$ cat config.mk
export PLATFORM = ihp-sg13g2
export DESIGN_NAME = multi_cycle_ctrl
export DESIGN_NICKNAME = d
export VERILOG_FILES = /design/src/rtl/multi_cycle_ctrl.sv
export SDC_FILE = /design/constraint.sdc
export NUM_CORES = 1
export LEC_CHECK = 0
export ABC_AREA = 0
export BUFFER_PORTS_ARGS = -buffer_cell sg13g2_buf_1
export CAP_MARGIN = 20
export CORE_UTILIZATION = 60
export CTS_BUF_LIST = sg13g2_buf_2
export DETAILED_ROUTE_END_ITERATION = 12
export GPL_ROUTABILITY_DRIVEN = 0
export PLACE_DENSITY_LB_ADDON = 0.25
export SETUP_SLACK_MARGIN = 0.2
export SYNTH_ARGS = -nofsm -noshare
export SYNTH_HDL_FRONTEND = slang
export SYNTH_SLANG_ARGS = --single-unit
$ cat constraint.sdc
create_clock -name CLK -period 4.2 [get_ports CLK]
set_input_delay 0.84 -clock CLK [delete_from_list [all_inputs] [get_ports CLK]]
set_output_delay 0.84 -clock CLK [all_outputs]
set_load 0.01 [all_outputs]
$ cat src/rtl/multi_cycle_ctrl.sv
// Multi-cycle sequencing FSM for the CPU datapath: fetch/decode/execute/memory/writeback
// over stallable instruction and data memory handshakes, with a retired-instruction counter.
//
// state  | meaning
// -------+-----------------------------------------------------------
// FETCH  | imem request outstanding; IR latched when imem_ready
// DECODE | classify opcode; J completes here, HALT/illegal stop here
// EXEC   | ALU operation; BEQ completes here
// MEM    | dmem request outstanding; SW completes on dmem_ready
// WB     | register file write and PC+4
// HALT   | absorbing until RESET
module multi_cycle_ctrl #(
   parameter logic [5:0] OP_RTYPE = 6'b000000,
   parameter logic [5:0] OP_ADDI  = 6'b001000,
   parameter logic [5:0] OP_LW    = 6'b100011,
   parameter logic [5:0] OP_SW    = 6'b101011,
   parameter logic [5:0] OP_BEQ   = 6'b000100,
   parameter logic [5:0] OP_J     = 6'b000010,
   parameter logic [5:0] OP_HALT  = 6'b111111,
   parameter int         CNT_W    = 32
) (
   input  logic             CLK,
   input  logic             RESET,
   input  logic [5:0]       opcode,
   input  logic             zf,
   input  logic             imem_ready,
   input  logic             dmem_ready,
   output logic             imem_req,
   output logic             ir_we,
   output logic             dmem_req,
   output logic             dmem_we,
   output logic             rf_we,
   output logic             alu_src_imm,
   output logic             wb_from_mem,
   output logic             pc_we,
   output logic [1:0]       pc_sel,
   output logic             halted,
   output logic             illegal,
   output logic [2:0]       state,
   output logic [CNT_W-1:0] retired
);

   typedef enum logic [2:0] {
      S_FETCH  = 3'd0,
      S_DECODE = 3'd1,
      S_EXEC   = 3'd2,
      S_MEM    = 3'd3,
      S_WB     = 3'd4,
      S_HALT   = 3'd5
   } state_t;

   state_t           r_state;
   logic             r_illegal;
   logic [CNT_W-1:0] r_retired;

   logic w_is_rtype;
   logic w_is_addi;
   logic w_is_lw;
   logic w_is_sw;
   logic w_is_beq;
   logic w_is_j;
   logic w_is_halt;
   logic w_legal;

   logic       w_imem_req;
   logic       w_ir_we;
   logic       w_dmem_req;
   logic       w_dmem_we;
   logic       w_rf_we;
   logic       w_alu_src_imm;
   logic       w_wb_from_mem;
   logic       w_pc_we;
   logic [1:0] w_pc_sel;
   logic       w_halted;

   assign w_is_rtype = (opcode == OP_RTYPE);
   assign w_is_addi  = (opcode == OP_ADDI);
   assign w_is_lw    = (opcode == OP_LW);
   assign w_is_sw    = (opcode == OP_SW);
   assign w_is_beq   = (opcode == OP_BEQ);
   assign w_is_j     = (opcode == OP_J);
   assign w_is_halt  = (opcode == OP_HALT);
   assign w_legal    = w_is_rtype | w_is_addi | w_is_lw | w_is_sw |
                       w_is_beq | w_is_j | w_is_halt;

   always_comb begin
      w_imem_req    = 1'b0;
      w_ir_we       = 1'b0;
      w_dmem_req    = 1'b0;
      w_dmem_we     = 1'b0;
      w_rf_we       = 1'b0;
      w_alu_src_imm = 1'b0;
      w_wb_from_mem = 1'b0;
      w_pc_we       = 1'b0;
      w_pc_sel      = 2'b00;
      w_halted      = 1'b0;
      case (r_state)
         S_FETCH: begin
            w_imem_req = 1'b1;
            w_ir_we    = imem_ready;
         end
         S_DECODE: begin
            if (w_is_j) begin
               w_pc_we  = 1'b1;
               w_pc_sel = 2'b10;
            end
         end
         S_EXEC: begin
            w_alu_src_imm = w_is_addi | w_is_lw | w_is_sw;
            if (w_is_beq) begin
               w_pc_we  = 1'b1;
               w_pc_sel = {1'b0, zf};
            end
         end
         S_MEM: begin
            w_alu_src_imm = 1'b1;
            w_dmem_req    = 1'b1;
            w_dmem_we     = w_is_sw;
            // a store retires in the cycle its access completes; PC holds while stalled
            w_pc_we       = dmem_ready & w_is_sw;
         end
         S_WB: begin
            w_rf_we       = 1'b1;
            w_wb_from_mem = w_is_lw;
            w_alu_src_imm = ~w_is_rtype;
            w_pc_we       = 1'b1;
         end
         S_HALT: begin
            w_halted = 1'b1;
         end
         default: begin
            w_halted = 1'b0;
         end
      endcase
   end

   // every instruction retires exactly on its single pc_we cycle
   always_ff @(posedge CLK) begin
      if (RESET) begin
         r_state   <= S_FETCH;
         r_illegal <= 1'b0;
         r_retired <= '0;
      end else begin
         if (w_pc_we) begin
            r_retired <= r_retired + CNT_W'(1);
         end
         case (r_state)
            S_FETCH: begin
               if (imem_ready) begin
                  r_state <= S_DECODE;
               end
            end
            S_DECODE: begin
               if (w_is_halt) begin
                  r_state <= S_HALT;
               end else if (!w_legal) begin
                  r_illegal <= 1'b1;
                  r_state   <= S_HALT;
               end else if (w_is_j) begin
                  r_state <= S_FETCH;
               end else begin
                  r_state <= S_EXEC;
               end
            end
            S_EXEC: begin
               if (w_is_rtype || w_is_addi) begin
                  r_state <= S_WB;
               end else if (w_is_lw || w_is_sw) begin
                  r_state <= S_MEM;
               end else begin
                  r_state <= S_FETCH;
               end
            end
            S_MEM: begin
               if (dmem_ready) begin
                  r_state <= w_is_lw ? S_WB : S_FETCH;
               end
            end
            S_WB: begin
               r_state <= S_FETCH;
            end
            S_HALT: begin
               r_state <= S_HALT;
            end
            default: begin
               r_state <= S_FETCH;
            end
         endcase
      end
   end

   assign imem_req    = w_imem_req;
   assign ir_we       = w_ir_we;
   assign dmem_req    = w_dmem_req;
   assign dmem_we     = w_dmem_we;
   assign rf_we       = w_rf_we;
   assign alu_src_imm = w_alu_src_imm;
   assign wb_from_mem = w_wb_from_mem;
   assign pc_we       = w_pc_we;
   assign pc_sel      = w_pc_sel;
   assign halted      = w_halted;
   assign illegal     = r_illegal;
   assign state       = r_state;
   assign retired     = r_retired;

endmodule
# After elaboration in Yosys (flattened, before gate mapping)
# Cells that the tools add are included.
dict set report op_classes {
  muxes 23
  addsub 1
  bitwise 12
  reduce_logical 6
  n_eq_ne 13
}
# op n
set op_table {}
lappend op_table {{$add A32 B1 Y32 const B} 1}
lappend op_table {{$eq A6 B6 Y1 const B} 3}
lappend op_table {{$mux W3} 6}
lappend op_table {{$pmux W3 S5} 1}
lappend op_table {{$mux W1} 10}
lappend op_table {{$or A1 B1 Y1} 8}
lappend op_table {{$eq A3 B2 Y1 const B} 2}
lappend op_table {{$eq A3 B3 Y1 const B} 2}
lappend op_table {{$eq A6 B2 Y1 const B} 1}
lappend op_table {{$eq A6 B3 Y1 const B} 1}
lappend op_table {{$eq A6 B4 Y1 const B} 1}
lappend op_table {{$logic_not A6 Y1} 1}
lappend op_table {{$mux W2} 3}
lappend op_table {{$ne A2 B2 Y1 const B} 2}
lappend op_table {{$pmux W1 S4} 1}
lappend op_table {{$pmux W2 S2} 1}
lappend op_table {{$eq A3 B1 Y1 const B} 1}
lappend op_table {{$logic_not A3 Y1} 1}
lappend op_table {{$not A1 Y1} 3}
lappend op_table {{$pmux W1 S3} 1}
lappend op_table {{$reduce_and A3 Y1} 1}
lappend op_table {{$logic_or A1 B1 Y1} 2}
lappend op_table {{$reduce_and A2 Y1} 1}
lappend op_table {{$and A1 B1 Y1} 1}
dict set report totals {
  elab_cells 58
  ff_bits 36
  output_inout_bits 47
  input_bits 11
}

# Longest topological paths before layout
# Gate-level depths: netlist of the first run.
dict set report depth {
  word_depth 10
  ltp_mapped 9
  ltp_nobuf 6
}

# Worst setup path before layout of the first run
# Ideal clock, no wire load.
dict set report synth_path {
  path_type {in2out}
  start {input port opcode[5]}
  end {output port pc_we}
  slack_ns 1.901
  arrival_ns 1.459
  stages 5
  path_cell_list {nand3_1 nor3_2 and4_1 or2_1 buf_2}
}
dict set report synth_via {
  elab_chain_cells 3
  elab_cells_between_ends 7
}
# element line_no
set synth_rtl {}
lappend synth_rtl {{from (decl)} 24} ;# input logic [5:0] opcode,
lappend synth_rtl {{$eq A6 B6 Y1 (tied with other cells)} 79} ;# assign w_is_sw = (opcode == OP_SW);
lappend synth_rtl {{$and A1 B1 Y1 (tied with other cells)} 120} ;# w_pc_we = dmem_ready & w_is_sw;
lappend synth_rtl {{$pmux W1 S4 (*)} 97} ;# case (r_state)
lappend synth_rtl {{to (decl)} 35} ;# output logic pc_we,
# Every way passes the cells marked *; elsewhere a longest branch is shown, timed or not.

# Worst setup path in the final report of the first run
dict set report layout_path {
  start {input port opcode[1]}
  end {output port pc_we}
}
# The elaborated chain is that of the path after synthesis.

==> metrics, run 1 <==
status finished, final reports clean; synthesized area per cell 15.51 um2; clock buffer count from CTS 9; area delta synth->final 16.66%; Die X ~120 um; Synth top area share between 40% and 50%; synth unique cells 33; max cap viols 0; Non-Filler Instances 370; reg2reg path depth 9; routed wire length between 7000 and 8000 um; die area 13,830 um2; Final WS setup ~1600 ps; R2R Setup Slk between 2000 and 2500 ps; quantity of hold-fixing buffers added after cts 0; Yosys warnings 1; Final HPWL DP 6000 um; number of max-fanout violations in the final report 0; clk slew on worst S/H paths ~60 ps; Core ar. roughly 6500 um2; Tcrit/Tclk final between 60% and 70%; Internal between 500 and 600 uW; Max clock buf depth 2; H-Tree Depth 3; Post-Synthesis Cells 264; DP Area 4674 um2; hold_sp illegal; Final Hold Viols 0; grt ovf 0; first-pass GRT wire length roughly 12,000 um; Reg area around 1800 um2; Starting Density 62.85%; Cell Area, Synth between 4000 and 5000 um2; kind of critical path input port to primary output; Comb pwr share 6.1%; Tot GR Track Use 7.853%; Sw Share 16.69%; number of synthesized register bits 36; Worst-Margin Slew around 300 ps; antenna fix cells 0; Cells on Worst Hold Path 2; row cnt 21; Placement Setup Slack approximately 1600 ps; Req. time, crit path 3360 ps; final setup TNS 0 ps; Worst setup EP type primary output; Resized cells post-CTS 0; Worst Hold Endpoint illegal; initial antenna violation count 0; Iter 0 DRT Violations slightly below 90; ranking of synthesized cells by area dfrbpq_1 43%, o21ai_1 6.9%, a21oi_1 6.6%; clock tree sinks 36; Yosys top cell by area dfrbpq_1; maximum fanout along the worst path 6; worst-skew pair later-pin latency about 240 ps; Chip Height 117.6 um; FILL cells 327; WL/cell ~21 um; number of global-route vias before repair 2,097; commonest non-fill, non-tap cell in the layout buf_1; First-pass DRT Iterations 4; Clock Skews 4.994 ps; Root Driver buf_2; Max transition margin 88.04%; Worst IR Drop VDD between 1000 and 1500 uV; worst hold path class flip-flop to flip-flop; P_leak 0.1231 uW; post-layout min period 2619 ps; finished layout cell area around 4800 um2; Layout Utilization roughly three quarters; RR Endpoint retired[12]; largest net degree at the start of global routing 9; share of layout cells above drive strength 1 4.324%; Clk pwr share 19.6%; Max Freq roughly 380 MHz; register share of total power 74.4%; area of the multi-input gates 2050 um2; # port buffers 57; # setup viols final 0; RSZ-0062 raised after global routing no; Placed Cells approximately 360; commonest cells after routing, fill and taps aside 72 x buf_1, 36 x dfrbpq_1, 36 x tiehi; wl on Metal2 about 4200 um; WL Metal3 around 3100 um; crit path launch type input port; Worst Path Arrival 1780 ps; Well Taps 0; I/O pins 58; NetSw 104.7 uW; Detail Route Antenna Nets 0; Seq/Total Area, Yosys about 43%; FF-to-FF Start state[2]; nets 379; postcts setup bufs 0; Slew Limit Fails 0; Vias roughly 2,100; power density cells between 100 and 150 nW/um2; DRC violations left 0; CTS tree done; vias per cell approximately 5.8; Metal4 WL around 210 um
## critical path, cell delays in order
cell	delay [ps]
buf_1	100
nand3_1	150
nor3_2	170
and4_1	240
or2_1	150
buf_1	120
## cells by family after synthesis
group           share of synthesized area, %
simple gates                           31.59
compound gates                         14.75
flops                                  43.07
buf+inv                                6.690
mux                                    2.658
xor+xnor                               1.063
other cells                           0.1772
## worst max-delay path by stage
stage	startpoint	to	slack, ps	cells past startpoint
2_1_floorplan	opcode[5]	pc_we	1900	5
3_3_place_gp	opcode[1]	pc_we	1620	6
3_5_place_dp	opcode[1]	pc_we	1600	6
4_1_cts	opcode[0]	pc_we	1580	6
5_1_grt	opcode[0]	pc_we	1500	6
6_report	opcode[1]	pc_we	1580	6
## flip-flops by register name (all words and copies together), names as in the netlist
| register | count |
|---|---|
| illegal | 1 |
| retired | 32 |
| state | 3 |
## power by group through the flow
stage                     Combinational (uW)  Clock [uW]  Sequential [uW]
after floorplan                         23.5           0              476
after global placement                  36.8           0              475
after detailed placement                37.4           0              475
after CTS                               37.6         127              467
after global routing                    42.5         142              466
final                                   38.1         123              467
## stage by stage
step	hold slack (ps)	power [uW]
6_report	287.1	627.6
5_1_grt	302.8	650.3
4_1_cts	290.7	631.4
3_5_place_dp	273.2	512.3
3_3_place_gp	273.3	511.5
2_1_floorplan	286.9	499.1
## Yosys cell counts
master    instances
a21o_1            2
a21oi_1          30
a221oi_1          1
a22oi_1           1
and2_1            8
and3_1            3
and4_1            3
and4_2            2
buf_1             4
buf_16            1
buf_2             3
buf_4             5
buf_8             1
dfrbpq_1         36
inv_1            14
mux2_1            6
nand2_1          17
nand2b_1          4
nand3_1           7
nand3b_1          1
nand4_1          12
nor2_1           14
nor2b_1          11
nor3_1            6
nor3_2            2
nor4_1            3
nor4_2            3
o21ai_1          31
or2_1             6
or3_1            19
or4_1             4
tiehi             1
xnor2_1           3
## area by class of cell
type / count / share of cell area [%]
Timing Repair Buffer: 72 / 10.94
Inverter: 14 / 1.595
Multi-Input combinational cell: 199 / 42.92
Tie cell: 36 / 5.469
Clock buffer: 9 / 1.709
Clock inverter: 4 / 0.4558
Sequential cell: 36 / 36.92
## per-layer routing
layer   GRT usage (%)  up-vias  share of wire [%]
Metal1              -     1146                  -
Metal2          22.08      940                 56
Metal3          10.81       46                 41
Metal4              0        0                2.8
Metal5              0        -                  0
Note: power is estimated with default switching activity, not from simulation.
==> run 2: changes to the inputs <==
--- a/config.mk
+++ b/config.mk
@@ -5,10 +5,10 @@
 export SDC_FILE = /design/constraint.sdc
 export NUM_CORES = 1
 export LEC_CHECK = 0
-export ABC_AREA = 0
+export ABC_AREA = 1
 export BUFFER_PORTS_ARGS = -buffer_cell sg13g2_buf_1
 export CAP_MARGIN = 20
-export CORE_UTILIZATION = 60
+export CORE_UTILIZATION = 55
 export CTS_BUF_LIST = sg13g2_buf_2
 export DETAILED_ROUTE_END_ITERATION = 12
 export GPL_ROUTABILITY_DRIVEN = 0
==> constraint.sdc (replaced) <==
create_clock -name CLK -period 2.7 [get_ports CLK]
set_input_delay 0.54 -clock CLK [delete_from_list [all_inputs] [get_ports CLK]]
set_output_delay 0.54 -clock CLK [all_outputs]
set_load 0.01 [all_outputs]
==> run 2 against run 1 <==
  * Area after synthesis fell by 9.9%
  * First-iteration DRC count did not move
  * Sequential share of layout area rose by 2.6 points
  * Critical path depth rose by 7
  * Power rose by 57%
  * Clock skew rose by 1.7 ps
  * Critical endpoint is now retired[31]
  * Largest power group unchanged
==> metrics, run 2 <==
die area 13,660 um2 (was 13,830 um2); RSZ-0062 raised after global routing no (unchanged); max FFs per register 32 (unchanged); row cnt 21 (unchanged); maximum fanout along the worst path 8 (was 6); commonest cells after routing, fill and taps aside 63 x buf_1, 46 x inv_1, 44 x nand2_1 (was 72 x buf_1, 36 x dfrbpq_1, 36 x tiehi); Non-Filler Instances 374 (was 370); Max transition margin 88.28% (was 88.04%); I/O pins 58 (unchanged); Iter 0 DRT Violations 87 (unchanged); RR Endpoint retired[31] (was retired[12]); WP depth 13 (was 6); area delta synth->final 21.10% (was 16.66%); initial antenna violation count 0 (unchanged); final setup TNS 0 ps (unchanged); CTS tree done (unchanged); Root Driver buf_2 (unchanged); status finished, final reports clean (unchanged); hold_sp illegal (unchanged); power density cells 220.4 nW/um2 (was 131.4 nW/um2); Cell Area, Synth 3689 um2 (was 4095 um2); synthesized area per cell 13.76 um2 (was 15.51 um2); DP Area 4364 um2 (was 4674 um2); wl on Metal2 4046 um (was 4244 um); Vias 1,911 (was 2,132); Starting Density 56.95% (was 62.85%); # port buffers 57 (unchanged); Worst IR Drop VDD 2666 uV (was 1056 uV); FF-to-FF Start state[2] (unchanged); Tot GR Track Use 7.454% (was 7.853%); number of global-route vias before repair 1,963 (was 2,097); Seq/Total Area, Yosys 47.81% (was 43.07%); Synth top area share 47.81% (was 43.07%); Clock Skews 6.721 ps (was 4.994 ps); routed wire length 6981 um (was 7594 um); # setup viols final 0 (unchanged); WL Metal3 2869 um (was 3137 um); Well Taps 0 (unchanged); Detail Route Antenna Nets 0 (unchanged); worst-skew pair later-pin latency 250 ps (was 240 ps); biggest cell delay along the critical path 160 ps (was 240 ps); R2R Setup Slk 950 ps (was 2390 ps); number of synthesized register bits 36 (unchanged); kind of critical path input port to flip-flop (was input port to primary output); Metal4 WL 65 um (was 212 um); CP bufs+invs 3 (was 2); Max Freq 523.6 MHz; synth unique cells 24 (was 33); ranking of synthesized cells by area dfrbpq_1 48%, nand2_1 8.7%, nor3_1 7.6% (was dfrbpq_1 43%, o21ai_1 6.9%, a21oi_1 6.6%); number of max-fanout violations in the final report 0 (unchanged); DRC violations left 0 (unchanged); Yosys warnings 1 (unchanged); Placed Cells 361 (was 357); Slew Limit Fails 0 (unchanged); Cells on Worst Hold Path 2 (unchanged); Layout Utilization 68.96% (was 73.32%); Die X 116.9 um (was 117.6 um); vias per cell 5.110 (was 5.762); reg2reg path depth 12 (was 9); grt ovf 0 (unchanged); hold_ws 305.2 ps (was 287.1 ps); postcts setup bufs 0 (unchanged); P_leak 0.1353 uW (was 0.1231 uW); Core ar. 6477 um2 (was 6516 um2); nets 383 (was 379); Worst-Margin Slew 293.9 ps (was 299.9 ps); Resized cells post-CTS 0 (unchanged); Chip Height 116.9 um (was 117.6 um); finished layout cell area 4467 um2 (was 4777 um2); Worst Path Arrival 2050 ps (was 1780 ps); First-pass DRT Iterations 4 (unchanged); quantity of hold-fixing buffers added after cts 0 (unchanged); WL/cell 18.67 um (was 20.52 um); Yosys top cell by area dfrbpq_1 (unchanged); Worst path most repeated cell nand3_1 (was buf_1); Worst Hold Endpoint illegal (unchanged); post-layout min period 1910 ps; slowest library cell on the worst path nor2b_1 (was and4_1); Post-Synthesis Cells 268 (was 264); Final Hold Viols 0 (unchanged); commonest non-fill, non-tap cell in the layout buf_1 (unchanged); share of layout cells above drive strength 1 5.348% (was 4.324%); crit path launch type input port (unchanged); Tcrit/Tclk final 70.74%; largest net degree at the start of global routing 9 (unchanged); H-Tree Depth 3 (unchanged); Synth top cells by count 44 x nand2_1, 42 x inv_1, 36 x dfrbpq_1 (was 36 x dfrbpq_1, 31 x o21ai_1, 30 x a21oi_1); Req. time, crit path 2840 ps (was 3360 ps); max cap viols 0 (unchanged); clock tree sinks 36 (unchanged); Worst setup EP type flip-flop (was primary output); worst hold path class flip-flop to flip-flop (unchanged); Max clock buf depth 2 (unchanged); Largest delay share family, worst path simple AND/OR/NAND/NOR gates (unchanged); CP cell instances buf_1 -> inv_1 -> nand3_1 -> nor2_1 -> nand2_1 -> nand3_1 -> inv_1 -> nor2b_1 -> nand4_1 -> nor2_1 -> nand3_1 -> o21ai_1 -> a21oi_1 (was buf_1 -> nand3_1 -> nor3_2 -> and4_1 -> or2_1 -> buf_1); clock buffer count from CTS 9 (unchanged); top-count cell post-synth nand2_1 (was dfrbpq_1); Final HPWL DP 5615 um (was 6000 um); antenna fix cells 0 (unchanged); clk slew on worst S/H paths 60 ps (about the same); first-pass GRT wire length 11,420 um (was 12,390 um); dominant synthesized flop cell dfrbpq_1 (unchanged)
-- run 2: changes by cell type after synthesis, sizes merged, moves of 9 or more --
cell and delta:
inv +29, nand2 +28, nor3 +28, o21ai -26
or3 -19, nor2 +13, a21oi -12, nand3 +10
buf -9
-- run 2: worst max-delay path by stage --
stage	from	to	slack, ps
final	opcode[3]	retired[31]	790
after detailed placement	opcode[3]	retired[31]	560
after floorplan	opcode[1]	retired[27]	950
after global placement	opcode[3]	retired[31]	640
after CTS	opcode[3]	retired[27]	830
after global routing	opcode[3]	retired[31]	650
-- run 2: per-layer routing --
| metal | vias up | track usage (%) | part of all wire [%] |
|---|---|---|---|
| Metal5 | - | 0 | 0 |
| Metal2 | 826 | 19.85 | 58 |
| Metal3 | 18 | 11.11 | 41 |
| Metal4 | 0 | 0 | 0.93 |
| Metal1 | 1067 | - | - |
-- run 2: stage by stage --
step,setup slack [ps],power [uW]
floorplan,945.4,781.5
global placement,637.2,803.2
detailed placement,560.0,804.2
CTS,829.2,990.1
global route,652.5,1021
finish,790.1,984.4
-- run 2: where the power goes --
group | internal [uW] | switching, uW
Sequential | 725 | 4.28
Clock | 69.9 | 122
Combinational | 21.0 | 42.4
Total | 816 | 169
-- run 2: worst min-delay path, cell delays in order (launching register included) --
cell and delay (ps):
dfrbpq_1 190, inv_1 30, a21oi_1 50
-- run 2: area by class of cell --
cell class | count | area [um2]
multi-input combinational | 183 | 1646
inverter | 43 | 235.9
sequential | 36 | 1764
fill | 358 | 2010
clock inverter | 4 | 21.77
timing repair buffer | 63 | 457.2
clock buffer | 9 | 81.65
tie | 36 | 261.3
-- run 2: cell families (layout without fill, tap and decap cells) --
group                  after synthesis  count (layout)  synth area share (%)
AND/OR/NAND/NOR                    152             152                 35.81
buffers and inverters               48             119                 7.378
flip-flops                          36              36                 47.81
AO/OA/AOI/OAI                       24              24                 6.050
XOR/XNOR                             7               7                 2.755
other                                1              36                0.1968
==> run 3: changes to the inputs <==
--- a/config.mk
+++ b/config.mk
@@ -5,10 +5,10 @@
 export SDC_FILE = /design/constraint.sdc
 export NUM_CORES = 1
 export LEC_CHECK = 0
-export ABC_AREA = 1
+export ABC_AREA = 0
 export BUFFER_PORTS_ARGS = -buffer_cell sg13g2_buf_1
 export CAP_MARGIN = 20
-export CORE_UTILIZATION = 55
+export CORE_UTILIZATION = 56
 export CTS_BUF_LIST = sg13g2_buf_2
 export DETAILED_ROUTE_END_ITERATION = 12
 export GPL_ROUTABILITY_DRIVEN = 0
==> constraint.sdc (replaced) <==
create_clock -name CLK -period 1.8 [get_ports CLK]
set_input_delay 0.36 -clock CLK [delete_from_list [all_inputs] [get_ports CLK]]
set_output_delay 0.36 -clock CLK [all_outputs]
set_load 0.01 [all_outputs]
==> run 3 against run 2 <==
  * Combinational power is 54% higher
  * Power up 50%
  * Via count rose by 12%
  * Critical path depth grew 3
  * Routed wire length rose by 11%
  * Clock power grew 47%
  * Sequential cell count is the same
  * Cell area grew 12%
  * Sequential share of layout area shrank 3.9 points
  * Count of clock-buffer cells in the layout unchanged
  * Largest cell class is now multi-input gates
==> metrics, run 3 (same netlist as run 1, synthesis figures left out) <==
Final Hold Viols 0 (unchanged); Worst-Margin Slew 271.7 ps (was 293.9 ps); NetSw 243.6 uW (was 168.7 uW); status finished, final reports clean (unchanged); Worst IR Drop VDD 2125 uV (was 2666 uV); clock tree sinks 36 (unchanged); post-layout min period about 1500 ps; crit path launch type input port (unchanged); commonest non-fill, non-tap cell in the layout buf_1 (unchanged); CP cell instances buf_2 -> nand3_1 -> buf_1 -> buf_1 -> buf_1 -> buf_1 -> buf_1 -> buf_1 -> buf_1 -> buf_1 -> buf_1 -> or2_1 -> a21oi_1 -> nor2_1 -> o21ai_1 -> a221oi_1 (was buf_1 -> inv_1 -> nand3_1 -> nor2_1 -> nand2_1 -> nand3_1 -> inv_1 -> nor2b_1 -> nand4_1 -> nor2_1 -> nand3_1 -> o21ai_1 -> a21oi_1); number of max-fanout violations in the final report 0 (unchanged); initial antenna violation count 0 (unchanged); Final HPWL DP 6083 um (was 5615 um); Starting Density 57.96% (was 56.95%); row cnt 22 (was 21); wl on Metal2 4279 um (was 4046 um); RR Endpoint retired[25] (was retired[31]); DRC violations left 0 (unchanged); vias per cell 5.490 (was 5.110); final setup TNS 0 ps (unchanged); H-Tree Depth 3 (unchanged); Comb pwr share 6.6% (was 6.4%); register share of total power 74.2% (was 74.1%); area delta synth->final 21.67% (was 21.10%); Slew Limit Fails 0 (unchanged); Worst path most repeated cell buf_1 (was nand3_1); Max transition margin 89.16% (was 88.28%); power density cells 295.4 nW/um2 (was 220.4 nW/um2); # setup viols final 0 (unchanged); P_leak 0.1474 uW (was 0.1353 uW); grt ovf 0 (unchanged); I/O pins 58 (unchanged); routed wire length 7777 um (was 6981 um); max cap viols 0 (unchanged); Chip Height 120.5 um (was 116.9 um); max FFs per register 32 (unchanged); Die X 120.5 um (was 116.9 um); Worst setup EP type flip-flop (unchanged); hold_sp illegal (unchanged); slowest library cell on the worst path nand3_1 (was nor2b_1); quantity of hold-fixing buffers added after cts 0 (unchanged); Detail Route Antenna Nets 0 (unchanged); Req. time, crit path 1930 ps (was 2840 ps); worst hold path class flip-flop to flip-flop (unchanged); largest net degree at the start of global routing 9 (unchanged); CTS tree done (unchanged); clk slew on worst S/H paths 50 ps (was 60 ps); Metal4 WL 160 um (was 65 um); hold_ws 301.4 ps (was 305.2 ps); FF-to-FF Start retired[12] (was state[2]); Clock Skews 6.457 ps (was 6.721 ps); Tot GR Track Use 7.710% (was 7.454%); Well Taps 0 (unchanged); First-pass DRT Iterations 4 (unchanged); Vias 2,141 (was 1,911); WL Metal3 3337 um (was 2869 um); Worst Hold Endpoint illegal (unchanged); DR top layer Metal4 (unchanged); # port buffers 57 (unchanged); clock buffer count from CTS 9 (unchanged); Max clock buf depth 2 (unchanged); R2R Setup Slk 290 ps (was 950 ps); commonest cells after routing, fill and taps aside 81 x buf_1, 36 x tiehi, 32 x dfrbpq_1 (was 63 x buf_1, 46 x inv_1, 44 x nand2_1); Worst Path Arrival 1660 ps (was 2050 ps); CP bufs+invs 10 (was 3); share of layout cells above drive strength 1 8.974% (was 5.348%); biggest cell delay along the critical path 120 ps (was 160 ps); kind of critical path input port to flip-flop (unchanged); Max Freq 650.6 MHz; Iter 0 DRT Violations 55 (was 87); Clk pwr share 19.2% (was 19.5%); WL/cell 19.94 um (was 18.67 um); Cells on Worst Hold Path 2 (unchanged); RSZ-0062 raised after global routing yes (was no); die area 14,520 um2 (was 13,660 um2); Internal 1228 uW (was 815.6 uW); number of global-route vias before repair 2,102 (was 1,963); first-pass GRT wire length 12,630 um (was 11,420 um); Largest delay share family, worst path buffers and inverters (was simple AND/OR/NAND/NOR gates); Root Driver buf_2 (unchanged); antenna fix cells 0 (unchanged); Sw Share 16.55% (was 17.13%); Core ar. 7065 um2 (was 6477 um2); nets 399 (was 383); worst-skew pair later-pin latency 260 ps (was 250 ps); reg2reg path depth 7 (was 12); maximum fanout along the worst path 6 (was 8); Tcrit/Tclk final 85.39%
[run 3: cell count changes in the layout (fill, tap and decap cells not counted), moves of 10 or more]
cell	previous run	this run
nand3_1	17	7
o21ai_1	5	31
buf_1	63	81
nand2_1	44	17
or3_1	0	19
nor2_1	25	14
inv_1	46	18
a21oi_1	18	30
nor3_1	31	6
buf_2	9	19
[run 3: layout make-up]
type                    instances  area [um2]
clock inverters                 4       21.77
multi-input cells             199        2068
tie cells                      36       261.3
repair buffers                 92       702.2
clock buffers                   9       81.65
inverters                      14       76.20
flip-flops and latches         36        1771
fillers                       362        2083
[run 3: how the worst max path moves through the flow]
stage	from	endpoint	slack [ps]	cells past startpoint
6_report	opcode[1]	state[2]	260	16
5_1_grt	retired[13]	retired[25]	190	7
4_1_cts	retired[10]	retired[25]	230	7
3_5_place_dp	opcode[1]	retired[4]	110	9
3_3_place_gp	opcode[1]	retired[13]	160	9
2_1_floorplan	opcode[5]	retired[19]	380	8
[run 3: what timing repair did]
action	4_1_cts	5_1_grt
gates resized for setup	1	19
setup buffers	2	10
pin swaps	2	5
endpoints found under the setup margin	1	28
[run 3: power groups by stage]
stage,logic [uW],clock network (uW),registers [uW]
floorplan,54.8,0,1110
global placement,86.5,0,1110
detailed placement,88.6,0,1110
CTS,90.3,292,1090
global route,110,328,1090
finish,97.5,282,1090
[run 3: stage by stage]
stage	total power (uW)	setup slack (ps)	util [%]	std cells	instance area, um2
global placement	1196	158.5	66.97	365	4732
finish	1472	263.0	70.52	390	4982
floorplan	1164	382.0	-	299	4349
detailed placement	1198	112.1	66.97	365	4732
global route	1527	188.5	70.52	390	4982
CTS	1472	225.3	68.67	380	4852
[run 3: per-layer routing]
layer | vias up | global-route usage [%]
Metal1 | 1183 | -
Metal2 | 922 | 20.65
Metal3 | 36 | 11.32
Metal4 | 0 | 0
Metal5 | - | 0
[run 3: worst reg2reg max path, delay by kind of cell, from the launching register on]
kind,cells,stage delay (ps)
simple gates,4,760
flops,1,250
compound gates,2,200
buf+inv,1,160
